--- config.mk ---
export PLATFORM = ihp-sg13g2
export DESIGN_NAME = fetch_unit
export DESIGN_NICKNAME = d
export VERILOG_FILES = /design/src/rtl/fetch_unit.sv
export SDC_FILE = /design/constraint.sdc
export NUM_CORES = 1
export LEC_CHECK = 0
export ABC_AREA = 1
export BUFFER_PORTS_ARGS = -buffer_cell sg13g2_buf_2
export CELL_PAD_IN_SITES_DETAIL_PLACEMENT = 1
export CELL_PAD_IN_SITES_GLOBAL_PLACEMENT = 2
export CORE_ASPECT_RATIO = 0.75
export CORE_MARGIN = 22
export CORE_UTILIZATION = 32
export CTS_CLUSTER_SIZE = 6
export DETAILED_ROUTE_END_ITERATION = 8
export PLACE_DENSITY_LB_ADDON = 0.05
export SYNTH_ARGS = -nofsm -noshare
export SYNTH_HDL_FRONTEND = slang
export SYNTH_SLANG_ARGS = --single-unit
--- constraint.sdc ---
create_clock -name clk -period 5 [get_ports clk]
set_input_delay 0.5 -clock clk [delete_from_list [all_inputs] [get_ports clk]]
set_output_delay 0.5 -clock clk [all_outputs]
set_load 0.05 [all_outputs]
--- src/rtl/fetch_unit.sv ---
// fetch_unit: instruction-fetch stage of the pipelined MIPS core.
// Drives the instruction-memory address from the PC register, captures the
// fetched word into the IF/ID register, and selects the next PC from the
// ID-stage Jump/Branch decode. Control resolves in ID with no delay slot, so
// every taken redirect squashes the single wrong-path word already fetched.
//
// Ports:
//   clk, reset        clock; synchronous active-high reset
//   stall             ID hazard stall: hold PC and IF/ID
//   imem_addr         byte address to instruction memory (= pc)
//   imem_rdata        combinational instruction word at imem_addr
//   id_valid          ID-stage instruction is real (tied to ifid_valid)
//   id_jump           00 none, 01 jr, 10 j, 11 jal
//   id_branch_taken   branch condition true in ID
//   id_pc_plus4       PC+4 of the ID-stage instruction
//   id_jump_index     instr[25:0] of the ID-stage instruction
//   id_branch_offset  sign-extended imm16
//   id_jr_target      forwarded rs value for jr
//   ifid_instr        registered instruction to the decoder
//   ifid_pc_plus4     registered PC+4 of ifid_instr
//   ifid_valid        ifid_instr is a real fetched instruction
//   misaligned        pulse when a taken jr target has bits[1:0] != 0
module fetch_unit #(
  parameter logic [31:0] RESET_PC = 32'h0000_0000,
  parameter logic [31:0] NOP_WORD = 32'h0000_0000
) (
  input  logic        clk,
  input  logic        reset,
  input  logic        stall,
  output logic [31:0] imem_addr,
  input  logic [31:0] imem_rdata,
  input  logic        id_valid,
  input  logic [1:0]  id_jump,
  input  logic        id_branch_taken,
  input  logic [31:0] id_pc_plus4,
  input  logic [25:0] id_jump_index,
  input  logic [31:0] id_branch_offset,
  input  logic [31:0] id_jr_target,
  output logic [31:0] ifid_instr,
  output logic [31:0] ifid_pc_plus4,
  output logic        ifid_valid,
  output logic        misaligned
);

  logic [31:0] pc_q, pc_d;
  logic [31:0] instr_q, instr_d;
  logic [31:0] pcp4_q, pcp4_d;
  logic        valid_q, valid_d;

  logic        redirect;
  logic [31:0] target;
  logic [31:0] seq_pc;

  assign seq_pc   = pc_q + 32'd4;
  assign redirect = id_valid & ((id_jump != 2'b00) | id_branch_taken);

  // Jumps take priority over a simultaneously taken branch.
  always_comb begin
    target = id_pc_plus4 + {id_branch_offset[29:0], 2'b00};
    if (id_jump == 2'b01)
      target = {id_jr_target[31:2], 2'b00};
    else if (id_jump[1])
      target = {id_pc_plus4[31:28], id_jump_index, 2'b00};
  end

  always_comb begin
    pc_d    = pc_q;
    instr_d = instr_q;
    pcp4_d  = pcp4_q;
    valid_d = valid_q;
    // Stall ignores redirect: ID re-presents it once the stall drops.
    if (!stall) begin
      if (redirect) begin
        pc_d    = target;
        instr_d = NOP_WORD;
        pcp4_d  = 32'd0;
        valid_d = 1'b0;
      end else begin
        pc_d    = seq_pc;
        instr_d = imem_rdata;
        pcp4_d  = seq_pc;
        valid_d = 1'b1;
      end
    end
  end

  always_ff @(posedge clk) begin
    if (reset) begin
      pc_q    <= RESET_PC;
      instr_q <= NOP_WORD;
      pcp4_q  <= 32'd0;
      valid_q <= 1'b0;
    end else begin
      pc_q    <= pc_d;
      instr_q <= instr_d;
      pcp4_q  <= pcp4_d;
      valid_q <= valid_d;
    end
  end

  // Only flag a misaligned jr that actually redirects this cycle.
  assign misaligned = redirect & ~stall & ~reset & (id_jump == 2'b01) &
                      (|id_jr_target[1:0]);

  assign imem_addr     = pc_q;
  assign ifid_instr    = instr_q;
  assign ifid_pc_plus4 = pcp4_q;
  assign ifid_valid    = valid_q;

endmodule

==> metrics.yaml, run 1 <==
violations: "fanout limit"
finalCritPeriodShare: 0.664
avgSynthCellArea_um2: 13.4
final.setup.tns_ps: 0
relSlewSlack: 0.849
worstPathRequired_ps: 5180
crit_path_max_incr_delay_ps: 210
worst_slew_pin_slew_ps: 379
dpl.hpwl_mm: 29.4
holdCritPathClass: "reg2reg"
grt_max_degree: 17
cts_setup_buffers: 0
rsz0062_at_grt: "no"
antenna_found_initial: 0
cts_tree: "done"
synth_area_um2: 11100
fillers: 2565
slew_violations: 0
whs_path_depth: 2
drv_fanout: 1
start_util: 0.326
ant_nets: 0
drv_cap: 0
r2r-start: "imem_addr[2]$_SDFFE_PP0N_"
h-tree-depth: 4
cts.sinks: 97
clock_latency_ps: 300
power.switching_w: 0.000502
post-route-drc-count: 0
drive_gt1_frac: 0.254
viasPerCell: 5.35
hold_buffers: 0
core_um2: 34100
rows: 42
grt_pass1_wl_mm: 50.8
first_pass_iters: 6
final_nets: 1373
arrival_ps: 3500
power.internal_w: 0.00170
worst-path-max-fanout: 4
grt_pass1_vias: 7367
track_usage: 0.0854
max_freq_mhz: 301
ys_seq_area_frac: 0.428
min_from: "ifid_pc_plus4[30]$_SDFFE_PP0N_"
finalPower_w: 0.00221
combPwrFrac: 0.156
area_growth_pct: 34.8
overflow: 0
ys.flop_type: "dfrbpq_1"
cts_made_buffers: 17
end_kind: "register"
ctsResizeCount: 0
synth_cells: 831
dieWidth_um: 259
p_clk_frac: 0.338
die_h_um: 205
wire_per_inst_um: 28.2
diodes: 0
cp-startpoint: "id_pc_plus4[2]"
final_hold_viol_count: 0
synth_seq_cells: 97
clock-skew-final_ps: 8.07
finalSetupViolations: 0
irDropWorstVdd_uv: 6900
status: "finished, violations left"
r2r_cells: 39
place_congestion: 0.557
taps: 0
yosys_warnings: 1
finalCriticalPeriod_ps: 3320
p_sw_frac: 0.227
io_pins: 259
worst_path_max_delay_cell: "o21ai_1"
drt-total-wl_mm: 34.5
critPathKind: "in2reg"
crit_path_frequent_cell: "nand2_1"
utilization: 0.439
vias: 6550
p_leak_nw: 1150
path_clk_slew_ps: 30
synthDistinctLibCells: 30
powerDensity_nw_per_um2: 147
ctsLongestPathBuffers: 2
dr.first_iter.drc_count: 193
seq_power_share: 0.506
start_kind: "input port"
port_buffers: 256
dieArea_um2: 53200
cts_root_buf: "buf_8"
[kinds of logic (layout without fill, tap and decap cells)]
kind of cell	Yosys count	count (layout)	share of synthesized area
flops	97	97	0.428
other cells	1	97	0.000654
buf+inv	139	437	0.0817
simple gates	337	337	0.244
compound gates	243	243	0.227
xor+xnor	14	14	0.0183
[placed cells by master (no fill, tap or decap), types with 36 or more instances in the layout]
master and instances:
buf_2 256, inv_1 101, buf_1 55, nor2_1 148, a21oi_1 75, a22oi_1 63, nand3_1 36, dfrbpq_1 97
o21ai_1 59, tiehi 97, nand2_1 94
[flip-flops by register name (all words and copies together), names as in the netlist]
register and count:
ifid_instr 32, ifid_pc_plus4 32, ifid_valid 1, imem_addr 32
[worst max-delay path, delay by kind of cell]
kind / cells / cell delay (ps)
buffers and inverters: 1 / 60
AO/OA/AOI/OAI: 2 / 270
AND/OR/NAND/NOR: 29 / 2660
[metal layers]
layer / GRT usage / vias to the layer above / routed length [um]
Metal2: 0.204 / 2945 / 18500
Metal1: - / 3545 / -
Metal5: 0 / - / 0
Metal4: 0.00197 / 0 / 426
Metal3: 0.142 / 60 / 15600
[synth_stat cells (4+ instances only)]
cell      instances  area (um^2)
nand2b_1          4         36.3
nand2_1          94          682
nor2_1          148         1070
dfrbpq_1         97         4750
nor3_1            6         54.4
a22oi_1          63          683
a221oi_1         17          247
xnor2_1           5         72.6
or2_1             5         45.4
a21oi_1          75          680
buf_1            40          290
inv_1            86          468
nor2b_1           4         36.3
nand3_1          36          327
o21ai_1          59          535
a21o_1           27          343
nand3b_1          9          114
inv_2             8         58.1
xor2_1            9          131
nand2_2          10          109
nor2_2           16          174
[layout make-up]
class	count	area, um^2	area share
Multi-Input combinational cell	594	5440	0.363
Sequential cell	97	4750	0.317
Timing Repair Buffer	311	2720	0.182
Clock buffer	17	749	0.0501
Tie cell	97	704	0.0470
Inverter	94	526	0.0351
Clock inverter	15	81.6	0.00545
[power groups by stage]
stage                     sequential, W  clock [W]  combinational (W)
after floorplan                 0.00119          0           0.000147
after detailed placement        0.00113          0           0.000346
after global routing            0.00112   0.000788           0.000382
final                           0.00112   0.000746           0.000344
after CTS                       0.00112   0.000765           0.000348
after global placement          0.00113          0           0.000342
[final timing paths]
check                                        end  slack, ps
setup reg to reg      imem_addr[31]$_SDFFE_PP0N_       1790
hold reg to reg   ifid_pc_plus4[30]$_SDFFE_PP0N_        300
setup / recovery      imem_addr[30]$_SDFFE_PP0N_       1680
hold / removal    ifid_pc_plus4[30]$_SDFFE_PP0N_        300
[stage by stage]
step                      setup slack, ps  instance area, um^2  instances  hold slack, ps
after global placement               1440                14100       1193             290
after global routing                 1210                15000       1225             324
after floorplan                      2010                11800        927             419
after detailed placement             1370                14100       1193             293
after CTS                            1700                15000       1225             302
final                                1680                15000       1225             301
(Power assumes the default switching activity.)
==> run 2: changes to the inputs <==
- CORE_UTILIZATION: 32 -> 27
- clock period: 5 -> 2.95 ns (I/O delays scaled with it)
==> metrics.yaml, run 2 (synthesized netlist as in run 1, its figures left out) <==
crit_buf_inv: 8
worstPathRequired_ps: 3130
final_hold_viol_count: 0
finalCriticalPeriod_ps: 2970
final_cell_mix: "262 x buf_2, 144 x nor2_1, 113 x buf_1"
drv_fanout: 1
area_growth_pct: 39.7
routed-wl-metal4_um: 249
irDropWorstVdd_uv: 5680
first_pass_iters: 4
fillers: 3117
final_common_cell: "buf_2"
status: "finished, violations left"
drive_gt1_frac: 0.257
cts_root_buf: "buf_8"
dp_slack_ps: -80.4
dr.first_iter.drc_count: 265
final_nets: 1438
cts_tree: "done"
antenna_found_initial: 0
crit_path_max_incr_delay_ps: 190
grt_pass1_vias: 7523
track_usage: 0.0786
worst-path-max-fanout: 3
drv_cap: 0
metal3_wirelength_mm: 16.9
crit_path_frequent_cell: "nor2_2"
vias: 6743
path_clk_slew_ps: 30
io_pins: 259
powerDensity_nw_per_um2: 244
end_kind: "register"
final.setup.tns_ps: -17.1
critPathKind: "reg2reg"
hold_buffers: 0
max_freq_mhz: 337
worst_path_max_delay_cell: "dfrbpq_2"
violations: "fanout limit, setup timing"
relSlewSlack: 0.849
rsz0062_at_grt: "yes"
finalSetupViolations: 1
clock-skew-final_ps: 4.35
seq_area_um2: 4760
layout_setup_ws_ps: -17.1
dieArea_um2: 61100
cts.sinks: 97
grt_max_degree: 17
multi_input_area_um2: 5480
grt_pass1_wl_mm: 53.9
die_h_um: 220
top_layer: "Metal4"
worst_slew_pin_slew_ps: 378
taps: 0
ant_nets: 0
viasPerCell: 5.23
dpl.hpwl_mm: 31.2
diodes: 0
core_um2: 40600
ctsLongestPathBuffers: 2
wire_per_inst_um: 28.7
port_buffers: 256
post-route-drc-count: 0
holdCritPathClass: "in2reg"
p_leak_nw: 1520
cts_made_buffers: 17
rows: 46
drt-total-wl_mm: 37.0
place_congestion: 0.555
finalCritPeriodShare: 1.01
overflow: 0
wl_metal2_mm: 19.9
dieWidth_um: 278
arrival_ps: 3140
start_kind: "register"
h-tree-depth: 4
slew_violations: 0
clock_latency_ps: 300
start_util: 0.273
critPathTopFamily: "simple AND/OR/NAND/NOR gates"
## run 2: changes by cell type in the layout (fill, tap and decap cells not counted), moves of 3 or more
| cell | delta |
|---|---|
| buf_1 | +58 |
| buf_2 | +6 |
| a21oi_1 | -4 |
| a21oi_2 | +4 |
| nor2_1 | -4 |
| nor2_2 | +4 |
| dfrbpq_1 | -3 |
| dfrbpq_2 | +3 |
## run 2: final cells by class
class,count,area share
inverters,94,0.0340
clock buffers,17,0.0483
clock inverters,15,0.00526
flip-flops and latches,97,0.307
repair buffers,376,0.207
tie cells,97,0.0454
multi-input cells,594,0.353
## run 2: metrics by stage
| step | instance area, um^2 | power, W | hold slack [ps] | utilization | instances |
|---|---|---|---|---|---|
| global route | 15500 | 0.00394 | 154 | 0.382 | 1290 |
| floorplan | 11800 | 0.00227 | 398 | - | 927 |
| CTS | 15300 | 0.00382 | 153 | 0.376 | 1267 |
| finish | 15500 | 0.00378 | 178 | 0.382 | 1290 |
| global placement | 14400 | 0.00252 | 295 | 0.355 | 1232 |
| detailed placement | 14400 | 0.00253 | 293 | 0.355 | 1232 |
## run 2: routing by layer
metal / track usage / up-vias
Metal5: 0 / -
Metal4: 0 / 0
Metal3: 0.132 / 39
Metal2: 0.187 / 3029
Metal1: - / 3675
## run 2: worst paths after layout
| check | from | to | slack [ps] | cells past startpoint |
|---|---|---|---|---|
| setup / recovery | imem_addr[3]$_SDFFE_PP0N_ | imem_addr[31]$_SDFFE_PP0N_ | -20 | 39 |
| hold / removal | reset | ifid_instr[20]$_SDFFE_PP0N_ | 180 | 2 |
| setup reg to reg | imem_addr[3]$_SDFFE_PP0N_ | imem_addr[31]$_SDFFE_PP0N_ | -20 | 39 |
| hold reg to reg | ifid_pc_plus4[30]$_SDFFE_PP0N_ | ifid_pc_plus4[30]$_SDFFE_PP0N_ | 300 | 2 |
## run 2: report_power, final
group,switching [W],internal [W],total (W)
sequential,0.0000307,0.00186,0.00190
combinational,0.000400,0.000213,0.000612
clock,0.000447,0.000828,0.00128
## run 2: repair_timing
| action | in CTS | in global routing |
|---|---|---|
| gates resized for setup | 0 | 13 |
| endpoints found under the hold margin | 0 | 0 |
| setup endpoints to repair | 3 | 11 |
| pin swaps | 2 | 22 |
| setup buffers | 3 | 24 |
==> run 3: changes to the inputs <==
- ABC_AREA: 1 -> default
- CORE_UTILIZATION: 27 -> 29
==> metrics.yaml, run 3 <==
status: "finished, violations left"
violations: "fanout limit"
p_leak_nw: 1770
synth_top_area_cell: "dfrbpq_1"
synthSimpleGateAreaFrac: 0.253
start_util: 0.293
antenna_found_initial: 0
drv_fanout: 1
slew_violations: 0
cp_cell_sequence: "and3_1 -> nand4_1 -> nor2_1 -> and2_1 -> and2_1 -> nand2_1 -> nor2_2 -> nand3_1 -> a21o_1 -> a221oi_1 -> a221oi_1"
area_growth_pct: 26.5
dpl_cell_area_um2: 16300
ant_nets: 0
synth.area.mux_share: 0.0162
fin_area_um2: 17100
clock-skew-final_ps: 4.78
max_freq_mhz: 417
relSlewSlack: 0.858
utilization: 0.371
cts_root_buf: "buf_8"
end_kind: "register"
dieWidth_um: 293
arrival_ps: 2560
hold_buffers: 0
holdCritPathClass: "in2reg"
synthXorXnorAreaFrac: 0.0847
synth_comb_area_leader: "simple AND/OR/NAND/NOR gates"
ys_seq_area_frac: 0.351
avgSynthCellArea_um2: 13.6
path_clk_slew_ps: 30
grt_pass1_vias: 8431
ctsResizeCount: 0
yosys_warnings: 1
h-tree-depth: 4
cts_setup_buffers: 0
critPathKind: "reg2reg"
synth_cells: 999
dieArea_um2: 67800
io_pins: 259
synth_area_um2: 13500
fin_cells: 1373
yosys-top-cells-count: "127 x nor2_1, 97 x dfrbpq_1, 97 x o21ai_1, 81 x buf_1"
port_buffers: 256
post-route-drc-count: 0
drt-total-wl_mm: 42.9
diodes: 0
worst_slew_pin_slew_ps: 356
cts_made_buffers: 17
crit_path_max_incr_delay_ps: 270
clock_latency_ps: 300
finalSetupViolations: 0
wire_per_inst_um: 31.3
vias: 7702
finalPower_w: 0.00383
grt_pass1_wl_mm: 63.2
first_pass_iters: 4
final_cell_mix: "256 x buf_2, 127 x nor2_1, 97 x o21ai_1, 97 x dfrbpq_1, 97 x tiehi"
worst_path_max_delay_cell: "dfrbpq_1"
start_kind: "register"
powerDensity_nw_per_um2: 224
synth_top_area_share: 0.351
yosys.cell_count.top_type: "nor2_1"
synth-compound-area-share: 0.219
synthDistinctLibCells: 38
ctsLongestPathBuffers: 2
rsz0062_at_grt: "no"
finalCriticalPeriod_ps: 2400
overflow: 0
worstPathRequired_ps: 3110
cts.sinks: 97
cts_tree: "done"
finalCritPeriodShare: 0.813
viasPerCell: 5.61
final_nets: 1521
core_um2: 46100
dr.first_iter.drc_count: 305
taps: 0
final_hold_viol_count: 0
ys.flop_type: "dfrbpq_1"
final.setup.tns_ps: 0
synthTopCellsByArea: "dfrbpq_1 35%, nor2_1 6.8%, o21ai_1 6.5%"
irDropWorstVdd_uv: 4320
place_congestion: 0.559
grt_max_degree: 17
final_common_cell: "buf_2"
die_h_um: 231
track_usage: 0.0821
drive_gt1_frac: 0.206
rrSetupSlack_ps: 550
placed_cells: 1341
worst-path-max-fanout: 8
synth_seq_cells: 97
dpl.hpwl_mm: 36.4
drv_cap: 0
rows: 49
-- run 3: cell count changes after synthesis, moves of 17 or more --
cell / change
xor2_1: +19
o21ai_1: +38
and2_1: +17
nand2b_1: +23
xnor2_1: +46
inv_1: -60
nor3_1: +26
nand2_1: -41
nor2b_1: +42
buf_1: +41
nor2_1: -21
-- run 3: cell families (layout without fill, tap and decap cells) --
family,after synthesis,in the layout
AO/OA/AOI/OAI,291,291
flip-flops,97,97
other,1,97
multiplexers,12,12
XOR/XNOR,79,79
buffers and inverters,121,399
AND/OR/NAND/NOR,398,398
-- run 3: area by class of cell --
class / instances / area [um^2]
clock buffers: 17 / 749
clock inverters: 15 / 81.6
fillers: 3465 / 29000
inverters: 26 / 142
multi-input cells: 780 / 7760
flip-flops and latches: 97 / 4750
tie cells: 97 / 704
repair buffers: 341 / 2940
-- run 3: metrics by stage --
stage	setup slack, ps	hold slack [ps]
after floorplan	728	409
after global placement	536	296
after detailed placement	480	299
after CTS	549	159
after global routing	316	175
final	550	186
-- run 3: worst max-delay path, delay by kind of cell, from the launching register on --
family	cells	cell delay [ps]
DFF	1	270
AOI/OAI and AO/OA	3	400
and+or+nand+nor	8	1600
-- run 3: report_power, final --
group	internal, W	switching (W)
sequential	0.00185	0.0000366
combinational	0.000259	0.000420
clock	0.000827	0.000436
-- run 3: layer usage --
layer / GRT usage / share of wire / wire, um / vias to the layer above
Metal3: 0.139 / 0.47 / 20000 / 22
Metal1: - / - / - / 4183
Metal5: 0 / 0 / 0 / -
Metal4: 0 / 0.0015 / 64 / 0
Metal2: 0.195 / 0.53 / 22900 / 3497
-- run 3: path summary, 6_finish.rpt --
| path | cells past startpoint | endpoint | from |
|---|---|---|---|
| worst max-delay path | 11 | imem_addr[18]$_SDFFE_PP0N_ | imem_addr[2]$_SDFFE_PP0N_ |
| worst min-delay path | 3 | imem_addr[0]$_SDFFE_PP0P_ | id_pc_plus4[0] |
| worst max register to register | 11 | imem_addr[18]$_SDFFE_PP0N_ | imem_addr[2]$_SDFFE_PP0N_ |
| worst min register to register | 2 | ifid_pc_plus4[3]$_SDFFE_PP0N_ | ifid_pc_plus4[3]$_SDFFE_PP0N_ |
